### src/rtl/sram_arb_pkg.sv
// rtl/sram_arb_pkg.sv - shared manager IDs and limits for the OBI SRAM arbiter
package sram_arb_pkg;

    localparam int MAX_OUTSTANDING_LIMIT = 4;

    typedef enum logic {
        MGR_CORE = 1'b0,
        MGR_HOST = 1'b1
    } mgr_id_e;

endpackage

### src/rtl/sram_arb_id_fifo.sv
// rtl/sram_arb_id_fifo.sv - in-order FIFO of granted manager IDs awaiting a response
module sram_arb_id_fifo
    import sram_arb_pkg::*;
#(
    parameter  int DEPTH = 2,
    localparam int CW    = $clog2(DEPTH + 1),
    localparam int PW    = (DEPTH > 1) ? $clog2(DEPTH) : 1
) (
    input  logic          clk_i,
    input  logic          rst_ni,
    input  logic          push,
    input  logic          pop,
    input  mgr_id_e       din,
    output mgr_id_e       dout,
    output logic          full,
    output logic          empty,
    output logic [CW-1:0] count
);

    mgr_id_e       mem_q [DEPTH];
    mgr_id_e       mem_d [DEPTH];
    logic [PW-1:0] wptr_q, wptr_d;
    logic [PW-1:0] rptr_q, rptr_d;
    logic [CW-1:0] count_q, count_d;
    logic          do_push, do_pop;

    function automatic logic [PW-1:0] wrap_inc(input logic [PW-1:0] p);
        return (p == PW'(DEPTH - 1)) ? '0 : p + PW'(1);
    endfunction

    assign full  = (count_q == CW'(DEPTH));
    assign empty = (count_q == '0);
    assign count = count_q;
    assign dout  = mem_q[rptr_q];

    // A push into a full FIFO is legal only when the head leaves in the same cycle.
    always_comb begin
        do_pop  = pop && !empty;
        do_push = push && (!full || do_pop);
        mem_d   = mem_q;
        wptr_d  = wptr_q;
        rptr_d  = rptr_q;
        count_d = count_q;
        if (do_push) begin
            mem_d[wptr_q] = din;
            wptr_d        = wrap_inc(wptr_q);
        end
        if (do_pop) begin
            rptr_d = wrap_inc(rptr_q);
        end
        case ({do_push, do_pop})
            2'b10:   count_d = count_q + CW'(1);
            2'b01:   count_d = count_q - CW'(1);
            default: count_d = count_q;
        endcase
    end

    always_ff @(posedge clk_i or negedge rst_ni) begin
        if (!rst_ni) begin
            for (int i = 0; i < DEPTH; i++) begin
                mem_q[i] <= MGR_CORE;
            end
            wptr_q  <= '0;
            rptr_q  <= '0;
            count_q <= '0;
        end else begin
            mem_q   <= mem_d;
            wptr_q  <= wptr_d;
            rptr_q  <= rptr_d;
            count_q <= count_d;
        end
    end

endmodule

### src/rtl/obi_sram_arbiter.sv
// rtl/obi_sram_arbiter.sv - two-manager round-robin OBI arbiter in front of one SRAM port
module obi_sram_arbiter
    import sram_arb_pkg::*;
#(
    parameter int MAX_OUTSTANDING = 2,
    parameter int START_PRIO      = 0
) (
    input  logic        clk_i,
    input  logic        rst_ni,

    input  logic        m0_req_i,
    output logic        m0_gnt_o,
    input  logic [31:0] m0_addr_i,
    input  logic        m0_we_i,
    input  logic [3:0]  m0_be_i,
    input  logic [31:0] m0_wdata_i,
    output logic        m0_rvalid_o,
    output logic [31:0] m0_rdata_o,

    input  logic        m1_req_i,
    output logic        m1_gnt_o,
    input  logic [31:0] m1_addr_i,
    input  logic        m1_we_i,
    input  logic [3:0]  m1_be_i,
    input  logic [31:0] m1_wdata_i,
    output logic        m1_rvalid_o,
    output logic [31:0] m1_rdata_o,

    output logic        s_req_o,
    input  logic        s_gnt_i,
    output logic [31:0] s_addr_o,
    output logic        s_we_o,
    output logic [3:0]  s_be_o,
    output logic [31:0] s_wdata_o,
    input  logic        s_rvalid_i,
    input  logic [31:0] s_rdata_i,

    output logic        protocol_err_o
);

    localparam int      CW       = $clog2(MAX_OUTSTANDING + 1);
    localparam mgr_id_e START_ID = (START_PRIO != 0) ? MGR_HOST : MGR_CORE;

    mgr_id_e       prio_q, prio_d;
    mgr_id_e       sel;
    mgr_id_e       head_id;
    logic          err_q, err_d;
    logic          any_req, hs, pop;
    logic          fifo_full, fifo_empty;
    logic [CW-1:0] outstanding;
    logic          unused_outstanding;

    assign unused_outstanding = ^outstanding;

    sram_arb_id_fifo #(
        .DEPTH (MAX_OUTSTANDING)
    ) u_id_fifo (
        .clk_i  (clk_i),
        .rst_ni (rst_ni),
        .push   (hs),
        .pop    (pop),
        .din    (sel),
        .dout   (head_id),
        .full   (fifo_full),
        .empty  (fifo_empty),
        .count  (outstanding)
    );

    always_comb begin
        any_req = m0_req_i || m1_req_i;
        if (m0_req_i && m1_req_i) begin
            sel = prio_q;
        end else if (m1_req_i) begin
            sel = MGR_HOST;
        end else begin
            sel = MGR_CORE;
        end

        // A response retiring this cycle frees a slot, so a full FIFO still grants.
        pop     = rst_ni && s_rvalid_i && !fifo_empty;
        s_req_o = rst_ni && any_req && (!fifo_full || pop);
        hs      = s_req_o && s_gnt_i;

        s_addr_o  = '0;
        s_we_o    = 1'b0;
        s_be_o    = '0;
        s_wdata_o = '0;
        if (any_req) begin
            if (sel == MGR_HOST) begin
                s_addr_o  = m1_addr_i;
                s_we_o    = m1_we_i;
                s_be_o    = m1_be_i;
                s_wdata_o = m1_wdata_i;
            end else begin
                s_addr_o  = m0_addr_i;
                s_we_o    = m0_we_i;
                s_be_o    = m0_be_i;
                s_wdata_o = m0_wdata_i;
            end
        end

        m0_gnt_o    = hs && (sel == MGR_CORE);
        m1_gnt_o    = hs && (sel == MGR_HOST);
        m0_rvalid_o = pop && (head_id == MGR_CORE);
        m1_rvalid_o = pop && (head_id == MGR_HOST);
        m0_rdata_o  = m0_rvalid_o ? s_rdata_i : '0;
        m1_rdata_o  = m1_rvalid_o ? s_rdata_i : '0;

        prio_d = prio_q;
        if (hs) begin
            prio_d = (sel == MGR_CORE) ? MGR_HOST : MGR_CORE;
        end
        err_d = err_q || (s_rvalid_i && fifo_empty);
    end

    assign protocol_err_o = err_q;

    always_ff @(posedge clk_i or negedge rst_ni) begin
        if (!rst_ni) begin
            prio_q <= START_ID;
            err_q  <= 1'b0;
        end else begin
            prio_q <= prio_d;
            err_q  <= err_d;
        end
    end

endmodule
### config.mk
export PLATFORM = ihp-sg13g2
export DESIGN_NAME = obi_sram_arbiter
export DESIGN_NICKNAME = d
export VERILOG_FILES = /design/src/rtl/sram_arb_pkg.sv /design/src/rtl/sram_arb_id_fifo.sv /design/src/rtl/obi_sram_arbiter.sv
export SDC_FILE = /design/constraint.sdc
export NUM_CORES = 1
export LEC_CHECK = 0
export BUFFER_PORTS_ARGS = -buffer_cell sg13g2_buf_2
export CELL_PAD_IN_SITES_DETAIL_PLACEMENT = 1
export CELL_PAD_IN_SITES_GLOBAL_PLACEMENT = 2
export CORE_UTILIZATION = 14
export CTS_CLUSTER_DIAMETER = 120
export DETAILED_ROUTE_END_ITERATION = 6
export GPL_TIMING_DRIVEN = 0
export PLACE_DENSITY = 0.84
export SLEW_MARGIN = 20
export SYNTH_ARGS = -nofsm -noshare
export SYNTH_HDL_FRONTEND = slang
export SYNTH_SLANG_ARGS = --single-unit
### constraint.sdc
create_clock -name clk_i -period 1.3 [get_ports clk_i]
set_input_delay 0.065 -clock clk_i [delete_from_list [all_inputs] [get_ports clk_i]]
set_output_delay 0.065 -clock clk_i [all_outputs]
set_load 0.005 [all_outputs]
==> results of run 1 <==
==> timing repair <==
item / in CTS / in global routing
pin swaps: 1 / 6
setup buffers: 1 / 4
gates resized for setup: 18 / 31
endpoints found under the setup margin: 98 / 98
hold buffers: 0 / 0
==> stage by stage <==
stage	TNS [ps]	power [mW]	hold WS, ps
2_1_floorplan	0	1.286	162.0
3_3_place_gp	0	2.066	272.6
3_5_place_dp	-22610	2.178	274.3
4_1_cts	-1.287	2.444	160.2
5_1_grt	-139.9	2.751	181.7
6_report	0	2.541	164.0
==> cell families after synthesis <==
family,Yosys count,share of synthesized area (%)
AOI/OAI and AO/OA,80,21.08
muxes,3,1.554
and+or+nand+nor,181,41.74
buffers and inverters,111,23.20
DFF,8,11.19
xor gates and xnor gates,3,1.243
==> worst max path at each step <==
stage               cells after the start               start  slack [ps]                  to
floorplan                               5  u_id_fifo.count[1]         400  u_id_fifo.count[1]
global placement                        7  u_id_fifo.count[1]         220      m0_rdata_o[26]
detailed placement                     12            m0_req_i        -560        s_addr_o[12]
CTS                                     9              prio_q          -1        s_addr_o[12]
global route                            9              prio_q         -30        s_addr_o[12]
finish                                 10              prio_q         110        s_addr_o[11]
==> metal layers <==
metal / global-route usage, % / up-vias / part of all wire, %
Metal1: - / 1939 / -
Metal2: 16.14 / 1579 / 49
Metal3: 12.58 / 25 / 51
Metal4: 0 / 0 / 0.75
Metal5: 0 / - / 0
==> flip-flops by register name (all words and copies together), names as in the netlist <==
register,cells
prio_q,1
protocol_err_o,1
u_id_fifo.count,2
u_id_fifo.mem_q,2
u_id_fifo.rptr_q,1
u_id_fifo.wptr_q,1
==> power by group <==
part	switching [mW]	internal (mW)	total (mW)
sequential	0.0486	0.471	0.520
clock	0.0660	0.169	0.236
combinational	0.917	0.868	1.78
total	1.03	1.51	2.54
==> cells in the final DEF (no fill, tap or decap), types with 2 or more instances in the layout <==
master,instances
buf_2,338
inv_1,74
o21ai_1,72
nand3_1,70
nor2_1,67
nand2_1,35
buf_1,29
buf_8,16
dfrbpq_1,6
buf_4,5
a21oi_1,4
buf_16,3
mux2_1,3
nor2b_1,2
a21o_1,2
and2_1,2
xor2_1,2
nand2b_1,2
dfrbpq_2,2
==> area by class of cell <==
cell class	count	area share (%)
plain buffers	36	6.375
clock buffers	3	1.015
inverters	75	5.881
multi-input cells	267	33.05
flip-flops and latches	8	5.673
repair buffers	352	48.01
==> worst register-to-register path: cells and delay by family (launching register included) <==
kind,cells,stage delay (ps)
AO/OA/AOI/OAI,1,140
XOR/XNOR,1,90
buffers and inverters,1,150
flip-flops,1,190
multiplexers,1,180
AND/OR/NAND/NOR,1,80
==> impl_metrics.py, run 1 <==
metrics = {
    "run": {
        "maxCapViolCount": 0,
    },
    "clocking": {
        "cts_tree": "built",
        "clockBufferDepth": 2,
        "htreeDepth": 1,
        "root_buffer": "buf_8",
        "numCtsBuffers": 3,
        "clk_latency_ps": 120,
        "cts.sinks": 8,
        "clk_pin_slew_ps": 20,
    },
    "worst_hold_path": {
        "hold_path.class": "input pin to flip-flop",
        "hold_start": "s_rvalid_i",
        "min_path_cells": 3,
        "min_to": "protocol_err_o",
    },
    "worst_setup_path": {
        "path_class": "flip-flop to output pin",
        "slowest_delay_ps": 180,
        "slowest_stage": "dfrbpq_2",
        "r2r_cells": 5,
        "worstPathRequired_ps": 1240,
        "path_delay_family": "buffers and inverters",
        "crit_fanout": 8,
        "cp_cell_sequence": "o21ai_1 > buf_2 > buf_8 > buf_16 > buf_16 > buf_16 > buf_1 > nand3_1 > o21ai_1 > buf_2",
        "critPathMostFrequentCell": "buf_16",
        "endpoint_kind": "output pin",
        "r2r-end": "u_id_fifo.count[1]",
        "r2r_start": "u_id_fifo.count[1]",
        "path_buf_inv": 7,
        "r2r_slack_ps": 340,
        "cp-start-kind": "flip-flop",
        "cp_data_arrival_time_ps": 1130,
    },
    "route": {
        "route.layer.metal2.wl_um": 10390,
        "routed_wl_um": 21370,
        "vias": 3543,
        "wl_per_cell_um": 28.84,
        "final_antenna_net_count": 0,
        "drtIter0Drc": 131,
        "drcViolationCount": 0,
        "route.metal3.wl_um": 10810,
        "vias_per_cell": 4.781,
        "drtPass1Iterations": 4,
        "wl_metal4_um": 161,
    },
    "logic_synthesis": {
        "avgSynthCellArea_um2": 9.077,
        "syn_nets": 562,
        "yosysMostFrequentCell": "inv_1",
        "synth_cell_types": 22,
        "yosys_warnings": 1,
        "synthTopCellsByCount": "inv_1 (74), o21ai_1 (72), nand3_1 (70)",
        "syn_area_um2": 3504,
        "synth_seq_cells": 8,
        "yosys.area.top_type_share_pct": 18.64,
        "synthTopCellsByArea": "o21ai_1 (19%), nand3_1 (18%), nor2_1 (14%), inv_1 (11%), dfrbpq_1 (11%)",
        "synth_top_area_cell": "o21ai_1",
        "synth_ff_type": "dfrbpq_1",
        "seq_area_frac_synth_pct": 11.19,
        "syn_inst": 386,
    },
    "timing": {
        "period_needed_ps": 1193,
        "setup_viol": 0,
        "fin_ws_ps": 107.2,
        "drv_slew": 0,
        "drv_fanout": 0,
        "post-route-period-util_pct": 91.75,
        "tightest_slew_ps": 196.1,
        "rsz0062_at_grt": "true",
        "slew-limit-headroom_pct": 92.18,
        "fin_skew_ps": 0.1483,
        "fmax_mhz": 838.4,
        "hold_viol_final": 0,
    },
    "finish": {
        "seq_area_um2": 395.5,
        "design_area_um2": 6973,
        "n_antenna_cell": 0,
        "layout-drive-gt1-share_pct": 49.39,
        "layout.nets": 919,
        "fillers": 2016,
        "area_growth_pct": 99.02,
        "fin_cells": 741,
        "multiInputGateArea_um2": 2304,
        "final_util_pct": 28.49,
    },
    "floorplanning": {
        "start_util_pct": 14.32,
        "tapCellCount": 0,
        "dieWidth_um": 193.2,
        "die_h_um": 193.2,
        "io_pins": 315,
        "die_area_um2": 37320,
        "num_rows": 41,
        "core-area_um2": 24470,
    },
    "outcome": {
        "status": "finished clean",
    },
    "placed_design": {
        "dpl.cell_count": 733,
        "hpwlAfterDp_um": 19350,
        "placed_area_um2": 6590,
        "place_congestion": 0.6484,
        "dpl_worst_slack_ps": -561.3,
        "port_buffers": 313,
    },
    "global_routing": {
        "globalRouteOverflowTotal": 0,
        "grt_pass1_vias": 3932,
        "grt_pass1_wl_um": 29880,
        "grt_usage_pct": 7.104,
        "antenna_found_initial": 0,
        "grt_max_degree": 9,
    },
    "power": {
        "p_leak_nw": 1061,
        "powerDensity_nw_per_um2": 364.4,
        "peakVddDrop_mv": 4.386,
    },
}
Note: power is estimated with default switching activity, not from simulation.
==> run 2: changes to the inputs <==
--- a/config.mk
+++ b/config.mk
@@ -6,7 +6,7 @@
 export NUM_CORES = 1
 export LEC_CHECK = 0
 export BUFFER_PORTS_ARGS = -buffer_cell sg13g2_buf_2
-export CELL_PAD_IN_SITES_DETAIL_PLACEMENT = 1
+export CELL_PAD_IN_SITES_DETAIL_PLACEMENT = 0
 export CELL_PAD_IN_SITES_GLOBAL_PLACEMENT = 2
 export CORE_UTILIZATION = 14
 export CTS_CLUSTER_DIAMETER = 120
==> impl_metrics.py, run 2 (synthesized netlist as in run 1, its figures left out) <==
metrics = {
    "placed_design": {
        "dpl_worst_slack_ps": -592.1,
        "port_buffers": 313,
        "place_congestion": 0.6484,
        "dpl.cell_count": 733,
        "hpwlAfterDp_um": 17470,
    },
    "finish": {
        "layout.nets": 917,
        "area_growth_pct": 98.24,
        "final_util_pct": 28.38,
        "final_common_cell": "buf_2",
        "final_cell_mix": "buf_2 (334), inv_1 (74), o21ai_1 (72), nand3_1 (70), nor2_1 (67)",
        "n_antenna_cell": 0,
        "layout-drive-gt1-share_pct": 49.39,
        "fin_cells": 739,
    },
    "global_routing": {
        "globalRouteOverflowTotal": 0,
        "grt_max_degree": 9,
        "grt_usage_pct": 6.351,
        "grt_pass1_vias": 3681,
        "gr-max-usage-layer": "Metal2",
        "use_metal2_pct": 14.22,
        "grt_pass1_wl_um": 26790,
        "antenna_found_initial": 0,
        "grt_use_metal3_pct": 11.40,
        "metal4_usage_pct": 0,
    },
    "route": {
        "drtIter0Drc": 138,
        "drcViolationCount": 0,
        "routed_wl_um": 19430,
        "vias_per_cell": 4.783,
        "vias": 3535,
        "wl_per_cell_um": 26.30,
        "final_antenna_net_count": 0,
        "drtPass1Iterations": 4,
    },
    "floorplanning": {
        "start_util_pct": 14.32,
        "io_pins": 315,
        "dieWidth_um": 193.2,
        "core-area_um2": 24470,
        "tapCellCount": 0,
        "die_area_um2": 37320,
        "num_rows": 41,
        "die_h_um": 193.2,
    },
    "timing": {
        "drv_slew": 0,
        "fmax_mhz": 824.3,
        "tightest_slew_ps": 186.2,
        "whs_ps": 158.2,
        "hold_viol_final": 0,
        "slew-limit-headroom_pct": 92.57,
        "rsz0062_at_grt": "true",
        "post-route-period-util_pct": 93.32,
        "setup_viol": 0,
        "drv_fanout": 0,
        "period_needed_ps": 1213,
        "fin_skew_ps": 0.5004,
        "fin_ws_ps": 86.78,
    },
    "power": {
        "finalPower_mw": 2.488,
        "peakVddDrop_mv": 3.275,
        "p_leak_nw": 1133,
        "powerDensity_nw_per_um2": 358.3,
    },
    "clocking": {
        "cts.sinks": 8,
        "postCtsHoldBufs": 0,
        "htreeDepth": 1,
        "cts_tree": "built",
        "root_buffer": "buf_8",
        "clockBufferDepth": 2,
        "clk_latency_ps": 120,
        "numCtsBuffers": 3,
        "clk_pin_slew_ps": 20,
    },
    "worst_setup_path": {
        "cp_data_arrival_time_ps": 1150,
        "cp-start-kind": "flip-flop",
        "endpoint_kind": "output pin",
        "r2r_cells": 5,
        "path_class": "flip-flop to output pin",
        "worstPathRequired_ps": 1240,
        "crit_fanout": 8,
    },
    "run": {
        "maxCapViolCount": 0,
    },
    "worst_hold_path": {
        "hold_path.class": "input pin to flip-flop",
        "min_path_cells": 3,
    },
    "outcome": {
        "status": "finished clean",
    },
}
run 2: cell count changes in the layout (fill, tap and decap cells not counted):
| cell | delta |
|---|---|
| buf_2 | -4 |
| nand2_1 | -4 |
| nand2_2 | +4 |
| buf_8 | -2 |
| dfrbpq_2 | -1 |
| buf_4 | +2 |
| dfrbpq_1 | +1 |
| buf_1 | +2 |
run 2: worst max-delay path, stage by stage (launching register included):
cell	delay, ps
dfrbpq_1	210
or2_1	100
and3_1	130
buf_4	120
buf_2	100
buf_4	120
nand2_1	90
nor2_1	70
buf_2	90
run 2: through the flow:
stage / instance area [um^2] / TNS, ps
final: 6946 / 0
after floorplan: 3504 / 0
after global routing: 6946 / -14.25
after global placement: 6343 / 0
after detailed placement: 6590 / -24530
after CTS: 6731 / -15.91
run 2: report_power, final:
part	internal (mW)	switching [mW]
Sequential	0.468	0.0525
Combinational	0.844	0.886
Clock	0.169	0.0671
run 2: layout make-up:
cell class,count,area [um^2]
buffer,36,444.5
inverter,75,410.1
clock buffer,3,70.76
sequential,8,393.7
multi-input combinational,267,2319
fill,1774,17530
timing repair buffer,350,3308
run 2: routing by layer:
layer,vias to the layer above,routed length (um),share of wire [%]
Metal5,-,0,0
Metal4,0,132,0.68
Metal3,29,10040,52
Metal2,1579,9262,48
Metal1,1927,-,-
run 2: what timing repair did:
| action | CTS | global route |
|---|---|---|
| resized for setup | 19 | 30 |
| setup buffers | 1 | 2 |
| endpoints found under the setup margin | 83 | 93 |
| pin swaps | 1 | 5 |
run 2: final timing paths:
kind,end,slack (ps),start
setup / recovery,m1_rdata_o[10],90,u_id_fifo.count[1]
hold / removal,protocol_err_o,160,s_rvalid_i
setup reg to reg,u_id_fifo.count[1],330,u_id_fifo.count[1]
hold reg to reg,u_id_fifo.wptr_q,280,u_id_fifo.wptr_q
max in group asynchronous,protocol_err_o,960,rst_ni
min in group asynchronous,u_id_fifo.mem_q[1],270,rst_ni
==> run 3: changes to the inputs <==
--- a/config.mk
+++ b/config.mk
@@ -8,11 +8,11 @@
 export BUFFER_PORTS_ARGS = -buffer_cell sg13g2_buf_2
 export CELL_PAD_IN_SITES_DETAIL_PLACEMENT = 0
 export CELL_PAD_IN_SITES_GLOBAL_PLACEMENT = 2
-export CORE_UTILIZATION = 14
+export CORE_UTILIZATION = 15
 export CTS_CLUSTER_DIAMETER = 120
 export DETAILED_ROUTE_END_ITERATION = 6
 export GPL_TIMING_DRIVEN = 0
-export PLACE_DENSITY = 0.84
+export PLACE_DENSITY = 0.9
 export SLEW_MARGIN = 20
 export SYNTH_ARGS = -nofsm -noshare
 export SYNTH_HDL_FRONTEND = slang
==> constraint.sdc (replaced) <==
create_clock -name clk_i -period 1.5 [get_ports clk_i]
set_input_delay 0.075 -clock clk_i [delete_from_list [all_inputs] [get_ports clk_i]]
set_output_delay 0.075 -clock clk_i [all_outputs]
set_load 0.005 [all_outputs]
==> impl_metrics.py, run 3 (synthesized netlist as in run 1, its figures left out) <==
metrics = {
    "worst_setup_path": {
        "r2r_start": "u_id_fifo.count[1]",
        "endpoint": "m1_rdata_o[23]",
        "endpoint_kind": "output pin",
        "cp_data_arrival_time_ps": 1260,
        "path_class": "flip-flop to output pin",
        "r2r-end": "u_id_fifo.count[1]",
        "worstPathRequired_ps": 1420,
        "cp-start-kind": "flip-flop",
        "crit_start": "u_id_fifo.count[1]",
        "r2r_slack_ps": 530,
        "r2r_cells": 5,
        "crit_fanout": 8,
    },
    "placed_design": {
        "dpl.cell_count": 733,
        "place_congestion": 0.6695,
        "port_buffers": 313,
        "hpwlAfterDp_um": 17230,
        "dpl_worst_slack_ps": -432.5,
        "placed_area_um2": 6590,
    },
    "timing": {
        "fin_ws_ps": 165.5,
        "tightest_slew_ps": 226.5,
        "drv_slew": 0,
        "rsz0062_at_grt": "false",
        "setup_viol": 0,
        "slew-limit-headroom_pct": 90.97,
        "fmax_mhz": 749.3,
        "totalNegativeSetupSlack_ps": 0,
        "hold_viol_final": 0,
        "drv_fanout": 0,
        "period_needed_ps": 1335,
        "post-route-period-util_pct": 88.97,
        "fin_skew_ps": 0.6026,
        "whs_ps": 157.8,
    },
    "finish": {
        "layout.nets": 915,
        "final_common_cell": "buf_2",
        "fin_cells": 737,
        "final_util_pct": 29.13,
        "layout-drive-gt1-share_pct": 46.68,
        "final_cell_mix": "buf_2 (330), inv_1 (74), o21ai_1 (72), nand3_1 (70), nor2_1 (67)",
        "area_growth_pct": 91.30,
        "fillers": 1661,
        "design_area_um2": 6702,
        "n_antenna_cell": 0,
    },
    "global_routing": {
        "grt_usage_pct": 6.730,
        "grt_pass1_wl_um": 27020,
        "grt_pass1_vias": 3619,
        "globalRouteOverflowTotal": 0,
        "antenna_found_initial": 0,
        "grt_max_degree": 9,
    },
    "outcome": {
        "status": "finished clean",
    },
    "power": {
        "peakVddDrop_mv": 2.735,
        "p_leak_nw": 1054,
        "powerDensity_nw_per_um2": 306.4,
        "finalPower_mw": 2.054,
    },
    "route": {
        "drtIter0Drc": 106,
        "final_antenna_net_count": 0,
        "route.layer.metal2.wl_um": 8880,
        "drcViolationCount": 0,
        "wl_metal4_um": 243,
        "vias": 3544,
        "vias_per_cell": 4.809,
        "route.metal3.wl_um": 9924,
        "routed_wl_um": 19050,
        "wl_per_cell_um": 25.85,
        "drtPass1Iterations": 4,
    },
    "clocking": {
        "clockBufferDepth": 2,
        "cts_tree": "built",
        "cts.sinks": 8,
        "clk_latency_ps": 120,
        "htreeDepth": 1,
        "numCtsBuffers": 3,
        "postCtsHoldBufs": 0,
        "clk_pin_slew_ps": 20,
        "root_buffer": "buf_8",
    },
    "floorplanning": {
        "die_h_um": 187.8,
        "start_util_pct": 15.23,
        "tapCellCount": 0,
        "die_area_um2": 35280,
        "dieWidth_um": 187.8,
        "core-area_um2": 23010,
        "num_rows": 40,
        "io_pins": 315,
    },
    "worst_hold_path": {
        "hold_path.class": "input pin to flip-flop",
    },
    "run": {
        "maxCapViolCount": 0,
    },
}
[run 3: cell count changes in the layout (fill, tap and decap cells not counted)]
cell | previous run | this run
buf_8 | 14 | 11
dfrbpq_1 | 7 | 8
a21oi_1 | 4 | 5
dfrbpq_2 | 1 | 0
nand2_1 | 31 | 35
buf_4 | 7 | 2
buf_1 | 31 | 44
buf_16 | 3 | 0
nand2_2 | 4 | 0
a21oi_2 | 1 | 0
buf_2 | 334 | 330
[run 3: what timing repair did]
| item | CTS | global route |
|---|---|---|
| setup endpoints to repair | 49 | 19 |
| gates resized for setup | 5 | 4 |
| setup buffers | 1 | 0 |
| pin swaps | 1 | 2 |
[run 3: metal layers]
metal	share of wire [%]	GRT usage (%)	vias up
Metal5	0	0	-
Metal4	1.3	0	0
Metal3	52	12.46	48
Metal2	47	14.60	1573
Metal1	-	-	1923
[run 3: area by class of cell]
cell class              count  area [um^2]  share of cell area [%]
clock buffers               3        70.76                   1.056
plain buffers              36        402.8                   6.010
flip-flops and latches      8        391.9                   5.847
inverters                  75        410.1                   6.118
repair buffers            348         3128                   46.67
multi-input cells         267         2299                   34.30
[run 3: how the worst min path moves through the flow]
stage                     depth (start not counted)               end        startpoint  slack, ps
after floorplan                                   0            prio_q            rst_ni        170
after global placement                            2    protocol_err_o    protocol_err_o        270
after detailed placement                          1  u_id_fifo.wptr_q  u_id_fifo.wptr_q        280
after CTS                                         3    protocol_err_o        s_rvalid_i        160
after global routing                              3    protocol_err_o        s_rvalid_i        180
final                                             3    protocol_err_o        s_rvalid_i        160
[run 3: report_power, final]
part	total, mW	internal, mW	switching [mW]
Sequential	0.445	0.404	0.0409
Clock	0.204	0.147	0.0559
Combinational	1.41	0.660	0.745
[run 3: worst max-delay path: stages, from the launching register on]
cell and delay (ps):
dfrbpq_1 210, or2_1 110, and3_1 120, buf_2 120, buf_2 110, buf_1 170
nand2_1 130, nor2_1 80, buf_2 90
